<file path="src/rtl/face_filter_pkg.sv">
// -----------------------------------------------------------------------------
// face_filter_pkg
//   Shared definitions for the line-RAM feeder, the line RAM and the reader
//   stage.
//   - wr_state_t : writer FSM state encoding (IDLE / FILL / FULL)
//   - FF_BAND    : RAM word width in bits
//   - FF_DEPTH   : RAM depth in words
//   - FF_PIX_W   : pixel width in bits
// -----------------------------------------------------------------------------
package face_filter_pkg;

    localparam int FF_BAND  = 64;
    localparam int FF_DEPTH = 128;
    localparam int FF_PIX_W = 8;

    typedef enum logic [1:0] {
        IDLE = 2'd0,
        FILL = 2'd1,
        FULL = 2'd2
    } wr_state_t;

    // Pixels per RAM word for a given word/pixel width pair.
    function automatic int pix_per_word(input int band, input int pix_w);
        return band / pix_w;
    endfunction

endpackage

</file>
<file path="src/rtl/pixel_lane_packer.sv">
// -----------------------------------------------------------------------------
// pixel_lane_packer
//   Packs PIX_W-bit pixels into a BAND-bit word, lane 0 in the LSBs. Owns the
//   lane counter and the partial-word register.
//
// Ports
//   clk       in   1      clock, posedge
//   rst       in   1      synchronous active-high reset, drops any partial word
//   accept    in   1      pixel is taken into the word this cycle
//   sof       in   1      accepted pixel starts a frame: discard partial word,
//                         pixel lands in lane 0
//   eol       in   1      accepted pixel ends a line: word completes now
//   data      in   PIX_W  pixel value
//   word_done out  1      combinational: this accept completes a word
//   word      out  BAND   combinational: completed word (valid with word_done),
//                         unfilled lanes are zero
// -----------------------------------------------------------------------------
module pixel_lane_packer
    import face_filter_pkg::*;
#(
    parameter int BAND  = FF_BAND,
    parameter int PIX_W = FF_PIX_W
) (
    input  logic             clk,
    input  logic             rst,
    input  logic             accept,
    input  logic             sof,
    input  logic             eol,
    input  logic [PIX_W-1:0] data,
    output logic             word_done,
    output logic [BAND-1:0]  word
);

    localparam int PPW    = pix_per_word(BAND, PIX_W);
    localparam int LANE_W = (PPW > 1) ? $clog2(PPW) : 1;

    logic [LANE_W-1:0] lane_q;
    logic [LANE_W-1:0] lane_eff;
    logic [BAND-1:0]   word_q;
    logic [BAND-1:0]   word_next;

    // A start-of-frame pixel behaves as if the packer were empty, so the
    // partial word simply vanishes without ever reaching the RAM.
    always_comb begin
        lane_eff  = sof ? '0 : lane_q;
        word_next = sof ? '0 : word_q;
        word_next[int'(lane_eff) * PIX_W +: PIX_W] = data;
        word_done = accept && (eol || (lane_eff == LANE_W'(PPW - 1)));
    end

    assign word = word_next;

    always_ff @(posedge clk) begin
        if (rst) begin
            lane_q <= '0;
            word_q <= '0;
        end else if (accept) begin
            if (word_done) begin
                // Clearing here keeps unfilled lanes of the next word at zero.
                lane_q <= '0;
                word_q <= '0;
            end else begin
                lane_q <= lane_eff + 1'b1;
                word_q <= word_next;
            end
        end
    end

endmodule

</file>
<file path="src/rtl/ram_line_writer.sv">
// -----------------------------------------------------------------------------
// ram_line_writer
//   Upstream feeder for the line RAM. Accepts a pixel stream, packs pixels into
//   RAM words (pixel_lane_packer) and drives the RAM write port one word per
//   write. Frames start on pix_sof; pix_eol flushes a partial word. Without
//   OVERWRITE_EN the stream stalls once DEPTH words are written, until
//   buf_release. With OVERWRITE_EN defined the address wraps and writing never
//   stops.
//
// Configuration macro: OVERWRITE_EN
//
// Ports
//   clk            in   1         clock, posedge
//   rst            in   1         synchronous active-high reset
//   pix_valid      in   1         pixel present
//   pix_ready      out  1         block accepts pixel
//   pix_data       in   PIX_W     pixel value
//   pix_sof        in   1         first pixel of frame
//   pix_eol        in   1         last pixel of line
//   buf_release    in   1         consumer done with buffer (1-cycle pulse)
//   ram_wr         out  1         RAM write strobe, one cycle per word
//   ram_addr       out  ADDR_W    RAM word address
//   ram_data       out  BAND      packed word (holds last written value)
//   buf_full       out  1         buffer full (stall) / wrap pulse (overwrite)
//   words_written  out  ADDR_W+1  words written this frame
//   state_dbg      out  2         current FSM state (wr_state_t encoding)
//
// Handshake: a pixel transfers on a posedge where pix_valid and pix_ready are
// both high. pix_ready depends only on the FSM state, never on pix_valid;
// upstream keeps pix_valid and its payload stable while pix_ready is low.
// -----------------------------------------------------------------------------
module ram_line_writer
    import face_filter_pkg::*;
#(
    parameter  int BAND   = FF_BAND,
    parameter  int DEPTH  = FF_DEPTH,
    parameter  int PIX_W  = FF_PIX_W,
    localparam int ADDR_W = $clog2(DEPTH)
) (
    input  logic              clk,
    input  logic              rst,
    input  logic              pix_valid,
    output logic              pix_ready,
    input  logic [PIX_W-1:0]  pix_data,
    input  logic              pix_sof,
    input  logic              pix_eol,
    input  logic              buf_release,
    output logic              ram_wr,
    output logic [ADDR_W-1:0] ram_addr,
    output logic [BAND-1:0]   ram_data,
    output logic              buf_full,
    output logic [ADDR_W:0]   words_written,
    output logic [1:0]        state_dbg
);

    localparam logic [ADDR_W-1:0] LAST_ADDR = ADDR_W'(DEPTH - 1);
    localparam logic [ADDR_W:0]   DEPTH_CNT = (ADDR_W + 1)'(DEPTH);

    wr_state_t         state_q;
    wr_state_t         state_d;

    logic              xfer;
    logic              pack_accept;
    logic              sof_acc;
    logic              word_done;
    logic [BAND-1:0]   word;

    logic [ADDR_W-1:0] ptr_q;
    logic [ADDR_W-1:0] addr_eff;
    logic [ADDR_W:0]   ww_q;
    logic [ADDR_W:0]   ww_eff;
    logic              last_word;

`ifdef OVERWRITE_EN
    logic              wrap_q;
`endif

    // ------------------------------------------------------------------
    // Datapath qualifiers
    // ------------------------------------------------------------------
    assign xfer        = pix_valid && pix_ready;
    // In IDLE only a start-of-frame pixel is packed; others are taken and
    // dropped so upstream never blocks between frames.
    assign pack_accept = xfer && ((state_q == FILL) || pix_sof);
    assign sof_acc     = pack_accept && pix_sof;

    // A start-of-frame pixel restarts addressing and counting on the same edge
    // it is written, so sof+eol lands at address 0.
    assign addr_eff  = sof_acc ? '0 : ptr_q;
    assign ww_eff    = sof_acc ? '0 : ww_q;
    assign last_word = word_done && (addr_eff == LAST_ADDR);

    pixel_lane_packer #(
        .BAND  (BAND),
        .PIX_W (PIX_W)
    ) u_packer (
        .clk       (clk),
        .rst       (rst),
        .accept    (pack_accept),
        .sof       (sof_acc),
        .eol       (pix_eol),
        .data      (pix_data),
        .word_done (word_done),
        .word      (word)
    );

    // ------------------------------------------------------------------
    // FSM: state register
    // ------------------------------------------------------------------
    always_ff @(posedge clk) begin
        if (rst) begin
            state_q <= IDLE;
        end else begin
            state_q <= state_d;
        end
    end

    // ------------------------------------------------------------------
    // FSM: next state
    // ------------------------------------------------------------------
    always_comb begin
        state_d = state_q;
        case (state_q)
            IDLE: begin
                if (sof_acc) begin
                    state_d = FILL;
                end
            end
            FILL: begin
                state_d = FILL;
            end
            FULL: begin
`ifndef OVERWRITE_EN
                if (buf_release) begin
                    state_d = IDLE;
                end
`endif
            end
            default: begin
                state_d = IDLE;
            end
        endcase
`ifndef OVERWRITE_EN
        // Going FULL on the completing edge drops pix_ready in the same cycle
        // the last word is on the RAM port, so no pixel slips past the stall.
        if (last_word) begin
            state_d = FULL;
        end
`endif
    end

    // ------------------------------------------------------------------
    // FSM: outputs
    // ------------------------------------------------------------------
    always_comb begin
`ifdef OVERWRITE_EN
        pix_ready = 1'b1;
        buf_full  = wrap_q;
`else
        pix_ready = (state_q != FULL);
        buf_full  = (state_q == FULL);
`endif
    end

    assign state_dbg = state_q;

    // ------------------------------------------------------------------
    // Pointer, word count and registered RAM write port
    // ------------------------------------------------------------------
    always_ff @(posedge clk) begin
        if (rst) begin
            ptr_q    <= '0;
            ww_q     <= '0;
            ram_wr   <= 1'b0;
            ram_addr <= '0;
            ram_data <= '0;
        end else begin
            ram_wr <= word_done;
            if (word_done) begin
                ram_addr <= addr_eff;
                ram_data <= word;
                ptr_q    <= last_word ? '0 : addr_eff + 1'b1;
`ifdef OVERWRITE_EN
                ww_q     <= (ww_eff == DEPTH_CNT) ? ww_eff : ww_eff + 1'b1;
`else
                ww_q     <= ww_eff + 1'b1;
`endif
            end else if (sof_acc) begin
                ptr_q <= '0;
                ww_q  <= '0;
            end
`ifndef OVERWRITE_EN
            else if ((state_q == FULL) && buf_release) begin
                ptr_q <= '0;
                ww_q  <= '0;
            end
`endif
        end
    end

`ifdef OVERWRITE_EN
    // One-cycle flag aligned with the write that wraps the address.
    always_ff @(posedge clk) begin
        if (rst) begin
            wrap_q <= 1'b0;
        end else begin
            wrap_q <= last_word;
        end
    end
`endif

    assign words_written = ww_q;

endmodule
</file>
<file path="config.mk">
export PLATFORM = ihp-sg13g2
export DESIGN_NAME = ram_line_writer
export DESIGN_NICKNAME = d
export VERILOG_FILES = /design/src/rtl/face_filter_pkg.sv /design/src/rtl/pixel_lane_packer.sv /design/src/rtl/ram_line_writer.sv
export SDC_FILE = /design/constraint.sdc
export NUM_CORES = 1
export LEC_CHECK = 0
export BUFFER_PORTS_ARGS = -buffer_cell sg13g2_buf_1
export CAP_MARGIN = 20
export CORE_MARGIN = 24
export CORE_UTILIZATION = 35
export DETAILED_ROUTE_END_ITERATION = 7
export PLACE_DENSITY = 0.65
export SLEW_MARGIN = 20
export SYNTH_ARGS = -nofsm -noshare
export SYNTH_HDL_FRONTEND = slang
export SYNTH_SLANG_ARGS = --single-unit
</file>
<file path="constraint.sdc">
create_clock -name clk -period 4.29 [get_ports clk]
set_clock_uncertainty 0.15 [all_clocks]
set_input_delay 1.0725 -clock clk [delete_from_list [all_inputs] [get_ports clk]]
set_output_delay 1.0725 -clock clk [all_outputs]
set_load 0.1 [all_outputs]
</file>
== Word level (Yosys, flattened, before mapping) ==
Cells that the tools add are included.
Storage, ports and cells
  bits in registers: 156
  output and inout bits: 84
  word-level logic and storage cells: 55
Operators by class
  add/sub/neg operators: 4
  equality and inequality tests: 9
  shifts and indexed selects: 2
  multiplexer cells: 18
  reductions and logical operators: 13
Operators with widths (count)
  2-to-1 mux 64 bit: 2
  bitwise mux 64 bit: 1
  variable shift 8 x 33 -> 64 bit (first input constant): 1
  indexed part select 8 x 33 -> 64 bit: 1
  2-to-1 mux 7 bit: 5
  negation 6 -> 33 bit: 1
  2-to-1 mux 8 bit: 4
  adder 8 x 1 -> 8 bit (second input constant): 1
  adder 7 x 1 -> 7 bit (second input constant): 1
  == test 7 bit (second input constant): 1
  logical AND 1 bit: 6
  2-to-1 mux 2 bit: 3
  2-to-1 mux 3 bit: 2
  != test 2 bit (second input constant): 3
  case mux 2 bit (3 select lines): 1
  AND reduction 2 bit: 2
  adder 3 x 1 -> 3 bit (second input constant): 1
  == test 3 bit (second input constant): 1
  != test 3 x 2 -> 1 bit (second input constant): 1
  != test 3 bit (second input constant): 1
  nonzero test 3 bit: 1
  == test 2 x 1 -> 1 bit (second input constant): 1
  == test 2 bit (second input constant): 1
  zero test 2 bit: 1
  other kinds (2): 3

== Logic depth before layout (Yosys ltp) ==
Gate-level depths: netlist of the first run.
  word-level depth: 11
  mapped depth: 9
  mapped depth without buffers: 6

== Modules after synthesis ==
A second synthesis of the first run with hierarchy kept.
Second synthesis, totals
  cell total of the unflattened synthesis: 965
  area, all modules: 15055.4 um^2
Modules (own cells, without submodules)
  pixel_lane_packer: instances 1, cells an instance 546, area an instance 7760.1 um^2
  ram_line_writer: instances 1, cells an instance 419, area an instance 7295.3 um^2

== Worst setup path after synthesis of the first run ==
OpenSTA, ideal clock, no wires.
  kind: register to output
  from: register state_q[0], in the netlist state_dbg[0]
  to: output buf_full
  arrival: 991 ps
  required time: 3068 ps
  setup slack: 2076 ps
  cell stages (with the launch flop): 4
  path buffers: 1
  path through: dfrbpq_1 > nand2b_1 > buf_4 > inv_4
Between the ends
  longest elaborated chain between the ends: 1
Ends and longest elaborated chain
  from (decl): line ram_line_writer.sv:59  | wr_state_t state_q;
  from (signal assigned): line ram_line_writer.sv:114  | state_q <= state_d;
  == test 2 bit: line ram_line_writer.sv:161  | buf_full = (state_q == FULL);
  to (decl): line ram_line_writer.sv:51  | output logic buf_full,
Every way passes these cells.

== Worst setup path after layout of the first run ==
Ends and elaborated chain as after synthesis.

==> impl_metrics.tcl, run 1 <==
set metrics [dict create \
    dr_total_vias 6655 \
    pin_count 98 \
    cp-start-kind "flip-flop" \
    ys_seq_area_frac 0.535 \
    slowest_stage "buf_1" \
    ys_ff_latch 156 \
    coreArea_um2 39600 \
    max_freq_ghz 0.391 \
    final_common_cell "buf_1" \
    layout_common_cells "195 x buf_1, 156 x dfrbpq_1, 156 x tiehi" \
    die_x_um 250 \
    grt_pass1_wl_um 46500 \
    synth_area_um2 14300 \
    numPortBuffers 97 \
    finalHoldViolCount 0 \
    reg2reg_setup_slack_ps 2240 \
    initial_core_util 0.360 \
    final_max_slew_viol_count 0 \
    yosysTopAreaCell "dfrbpq_1" \
    end_kind "primary output" \
    clock-sinks 156 \
    fp.dieH_um 250 \
    grtUsageTotal 0.0643 \
    clk_latency_ps 380 \
    drv_fanout 1 \
    timing.rr.end "state_dbg[1]$_SDFFE_PP0P_" \
    whs_path_depth 2 \
    post-place-ws_ps 1350 \
    wirelength_um 30300 \
    worstPathArrival_ps 1340 \
    finalPower_mw 3.76 \
    antenna_found_initial 0 \
    power.leakage_nw 1450 \
    slew_headroom 0.782 \
    synth.area.top_cells "dfrbpq_1 54%, a21oi_1 8.9%, nand2_1 7.9%" \
    ys_types 36 \
    wl_per_cell_um 25.4 \
    path_clk_slew_ps 30 \
    drive_above_1_share 0.0487 \
    diodes 0 \
    slowest_delay_ps 360 \
    cts_hold_buf 0 \
    critPathKind "flip-flop to primary output" \
    min_to "u_packer.word_q[63]$_SDFFE_PP0P_" \
    rsz0062_at_grt "false" \
    power_per_cell_area_nw_per_um2 215 \
    ir_worst_vdd_mv 5.03 \
    drc_errors 0 \
    status "finished, violations left" \
    syn_avg_cell_area_um2 16.2 \
    synth_top_area_frac 0.535 \
    antenna_left 0 \
    grt_pass1_vias 6828 \
    firstDrtPassIters 5 \
    cp_cell_sequence "nand2b_1 > inv_4 > buf_1" \
    ctsResizeCount 0 \
    drv_cap 0 \
    cts_setup_buffers 0 \
    yosysWarningCount 1 \
    grt-ovfl-total 0 \
    routed_via_density 5.58 \
    cts_tree "built" \
    finalSetupViolCount 0 \
    fin_tns_setup_ps 0 \
    worst_slack_ps 1730 \
    area_growth_pct 22.4 \
    hold_path.class "flip-flop to flip-flop" \
    hpwlAfterDp_um 23200 \
    crit_fanout 7 \
    violations "fanout limit" \
    syn_inst 880 \
    holdCritStartpoint "u_packer.word_q[63]$_SDFFE_PP0P_" \
    clock_path_buffers 3 \
    finalWeightedCongestion 0.526 \
    clock-root-buffer "buf_8" \
    fin_hold_ws_ps 131 \
    core.rowCount 52 \
    die_area_um2 62500 \
    tightest_slew_ps 545 \
    reg2reg_from "state_dbg[0]$_SDFFE_PP0P_" \
    grt_max_degree 17 \
    final_nets 1204 \
    drtIter0Drc 434 \
    worstPathRequired_ps 3070 \
    r2r_cells 8 \
    timing.final.crit_share 0.596 \
    tap_cells 0 \
    htree_levels 5 \
    period_needed_ps 2560 \
    numCtsBuffers 49 \
]
area by class of cell:
type / instances / area [µm²]
repair buffers: 195 / 1420
tie cells: 156 / 1130
fillers: 2448 / 22100
flip-flops and latches: 156 / 7640
inverters: 32 / 181
multi-input cells: 600 / 5580
clock inverters: 4 / 21.8
clock buffers: 49 / 1500
through the flow:
| stage | cells | instance area [µm²] | util |
|---|---|---|---|
| 2_1_floorplan | 1035 | 15400 | - |
| 3_3_place_gp | 1139 | 16000 | 0.403 |
| 5_1_grt | 1192 | 17500 | 0.441 |
| 4_1_cts | 1192 | 17500 | 0.441 |
| 3_5_place_dp | 1139 | 16000 | 0.403 |
| 6_report | 1192 | 17500 | 0.441 |
routing by layer:
layer / routed length [µm] / global-route usage
Metal5: 0 / 0
Metal4: 552 / 0
Metal3: 13600 / 0.103
Metal2: 16200 / 0.160
registers in the layout (all words and copies together), names as in the netlist:
register and count:
ram_data 64, u_packer.word_q 64, words_written 8, ptr_q 7, ram_addr 7, u_packer.lane_q 3
state_dbg 2, ram_wr 1
power by group:
group          internal [mW]  switching, mW
registers               1.99        0.00600
clock network           1.11          0.491
logic                 0.0336          0.132
critical path: cells and delay by family (launching register included):
kind / cells / cell delay (ps)
and+or+nand+nor: 1 / 290
DFF: 1 / 230
buffers and inverters: 2 / 450
worst max path at each step:
stage | startpoint | end | slack [ps] | cells past startpoint
floorplan | state_dbg[0]$_SDFFE_PP0P_ | buf_full | 2080 | 3
global placement | pix_valid | ram_data[49]$_SDFFE_PP0P_ | 1490 | 8
detailed placement | pix_valid | ram_data[29]$_SDFFE_PP0P_ | 1350 | 8
CTS | state_dbg[0]$_SDFFE_PP0P_ | buf_full | 1690 | 3
global route | pix_valid | ram_data[0]$_SDFFE_PP0P_ | 1580 | 9
finish | state_dbg[0]$_SDFFE_PP0P_ | buf_full | 1730 | 3
logic make-up after synthesis:
group,after synthesis,synth area share
compound gates,225,0.149
xor+xnor,3,0.00305
buf+inv,123,0.0733
flops,156,0.535
mux,34,0.0432
other cells,1,0.000508
simple gates,338,0.196
synth_stat cells:
| cell | count |
|---|---|
| mux2_1 | 34 |
| buf_4 | 10 |
| a22oi_1 | 37 |
| a21oi_1 | 140 |
| nand3_1 | 88 |
| nor2_1 | 43 |
| xor2_1 | 2 |
| and4_1 | 1 |
| or2_1 | 4 |
| o21ai_1 | 44 |
| dfrbpq_1 | 156 |
| tiehi | 1 |
| nand2_1 | 155 |
| and2_1 | 2 |
| nand3b_1 | 2 |
| inv_1 | 30 |
| nor3_2 | 2 |
| xnor2_1 | 1 |
| buf_2 | 34 |
| buf_8 | 2 |
| nand4_1 | 8 |
| nor2b_2 | 1 |
| buf_1 | 44 |
| nor3_1 | 10 |
| nand2b_1 | 6 |
| and3_1 | 3 |
| nor2_2 | 1 |
| buf_16 | 1 |
| nor2b_1 | 8 |
| or3_1 | 1 |
| a21o_1 | 2 |
| and3_2 | 1 |
| nor4_2 | 2 |
| inv_4 | 1 |
| a221oi_1 | 2 |
| inv_2 | 1 |
Note: power is estimated with default switching activity, not from simulation.
==> inputs of run 2 (changes only) <==
--- a/config.mk
+++ b/config.mk
@@ -10,7 +10,7 @@
 export CORE_MARGIN = 24
 export CORE_UTILIZATION = 35
 export DETAILED_ROUTE_END_ITERATION = 7
-export PLACE_DENSITY = 0.65
+export PLACE_DENSITY = 0.67
 export SLEW_MARGIN = 20
 export SYNTH_ARGS = -nofsm -noshare
 export SYNTH_HDL_FRONTEND = slang
==> constraint.sdc (replaced) <==
create_clock -name clk -period 2.1 [get_ports clk]
set_clock_uncertainty 0.15 [all_clocks]
set_input_delay 0.525 -clock clk [delete_from_list [all_inputs] [get_ports clk]]
set_output_delay 0.525 -clock clk [all_outputs]
set_load 0.1 [all_outputs]
==> impl_metrics.tcl, run 2 (synthesis gave the netlist of run 1 again) <==
set metrics [dict create \
    cp_top_family "buffers and inverters" \
    worstPathRequired_ps 1420 \
    p_comb_frac 0.045 \
    slowest_delay_ps 370 \
    grt_max_degree 17 \
    tap_cells 0 \
    p_seq_frac 0.527 \
    power_per_cell_area_nw_per_um2 436 \
    diodes 0 \
    core.rowCount 52 \
    violations "fanout limit" \
    die_area_um2 62500 \
    cp_cell_sequence "nand2b_1 > buf_1" \
    clk_latency_ps 370 \
    initial_core_util 0.360 \
    power_switching_mw 1.31 \
    drv_fanout 1 \
    drive_above_1_share 0.0602 \
    finalWeightedCongestion 0.530 \
    slowest_stage "buf_1" \
    routed-wl-metal4_um 567 \
    area_growth_pct 23.9 \
    grt_pass1_vias 7032 \
    wl_per_cell_um 25.0 \
    metal3WireLength_um 13800 \
    finalSetupViolCount 0 \
    firstDrtPassIters 4 \
    power.leakage_nw 1450 \
    final_common_cell "buf_1" \
    drv_cap 0 \
    max_freq_ghz 0.518 \
    layout_common_cells "201 x buf_1, 156 x dfrbpq_1, 156 x tiehi" \
    critPathKind "flip-flop to primary output" \
    drtIter0Drc 363 \
    htree_levels 5 \
    grt-ovfl-total 0 \
    fp.dieH_um 250 \
    ctsResizeCount 0 \
    cts_hold_buf 0 \
    final_max_slew_viol_count 0 \
    end_kind "primary output" \
    internal_power_mw 6.40 \
    antenna_left 0 \
    coreArea_um2 39600 \
    final_nets 1225 \
    period_needed_ps 1930 \
    highest_layer "Metal4" \
    finalHoldViolCount 0 \
    clock-sinks 156 \
    finalPower_mw 7.72 \
    worstPathArrival_ps 1260 \
    status "finished, violations left" \
    dr_total_vias 6760 \
    cts_tree "built" \
    fin_area_um2 17700 \
    routed_via_density 5.57 \
    numPortBuffers 97 \
    drt-metal2-wl_um 15900 \
    pin_count 98 \
    numCtsBuffers 49 \
    grt_pass1_wl_um 47400 \
    drc_errors 0 \
    tightest_slew_ps 452 \
    netSwitchingFraction 0.170 \
    ir_worst_vdd_mv 9.30 \
    crit_fanout 7 \
    cts_setup_buffers 0 \
    cp-start-kind "flip-flop" \
    slew_headroom 0.820 \
    antenna_found_initial 0 \
    fin_tns_setup_ps 0 \
    hold_path.class "flip-flop to flip-flop" \
    path_clk_slew_ps 30 \
    crit_buf_inv 1 \
    grtUsageTotal 0.0653 \
    die_x_um 250 \
    clock-root-buffer "buf_8" \
    clock_power_share 0.428 \
    timing.final.crit_share 0.920 \
    hpwlAfterDp_um 23200 \
    rsz0062_at_grt "false" \
    wirelength_um 30300 \
    clock_path_buffers 3 \
    placed_area_um2 16200 \
]
-- run 2: per-layer routing --
metal | vias to the layer above | track usage
Metal2 | 3020 | 0.160
Metal1 | 3649 | -
Metal3 | 91 | 0.107
Metal4 | 0 | 0
Metal5 | - | 0
-- run 2: final timing paths --
kind / end / startpoint / slack [ps] / depth (start not counted)
setup / recovery: pix_ready / state_dbg[0]$_SDFFE_PP0P_ / 170 / 2
hold / removal: u_packer.word_q[63]$_SDFFE_PP0P_ / u_packer.word_q[63]$_SDFFE_PP0P_ / 120 / 2
setup reg to reg: ram_data[42]$_SDFFE_PP0P_ / state_dbg[0]$_SDFFE_PP0P_ / 380 / 9
hold reg to reg: u_packer.word_q[63]$_SDFFE_PP0P_ / u_packer.word_q[63]$_SDFFE_PP0P_ / 120 / 2
-- run 2: worst register-to-register path, stage delays in order, from the launching register on --
cell and delay [ps]:
dfrbpq_1 220, nand2b_1 300, inv_4 80, o21ai_1 100
a21oi_1 180, buf_8 140, buf_2 110, buf_1 110
nand3_1 120, a21oi_1 90
-- run 2: layout make-up --
cell class / count / area [µm²]
Fill cell: 2401 / 21900
Tie cell: 156 / 1130
Inverter: 32 / 181
Sequential cell: 156 / 7640
Clock inverter: 4 / 21.8
Clock buffer: 49 / 1500
Timing Repair Buffer: 216 / 1620
Multi-Input combinational cell: 600 / 5580
-- run 2: power by group through the flow --
| stage | registers (mW) | clock network [mW] | logic, mW |
|---|---|---|---|
| after global routing | 4.07 | 3.48 | 0.388 |
| final | 4.07 | 3.30 | 0.347 |
| after CTS | 4.07 | 3.33 | 0.345 |
| after global placement | 4.10 | 0 | 0.341 |
| after floorplan | 4.15 | 0 | 0.206 |
| after detailed placement | 4.10 | 0 | 0.343 |
-- run 2: through the flow --
step	cells	setup slack [ps]	util	hold slack, ps
3_5_place_dp	1160	123	0.408	116
4_1_cts	1213	139	0.446	124
3_3_place_gp	1160	150	0.408	113
5_1_grt	1213	48.5	0.446	145
6_report	1213	168	0.446	124
2_1_floorplan	1035	252	-	98.4
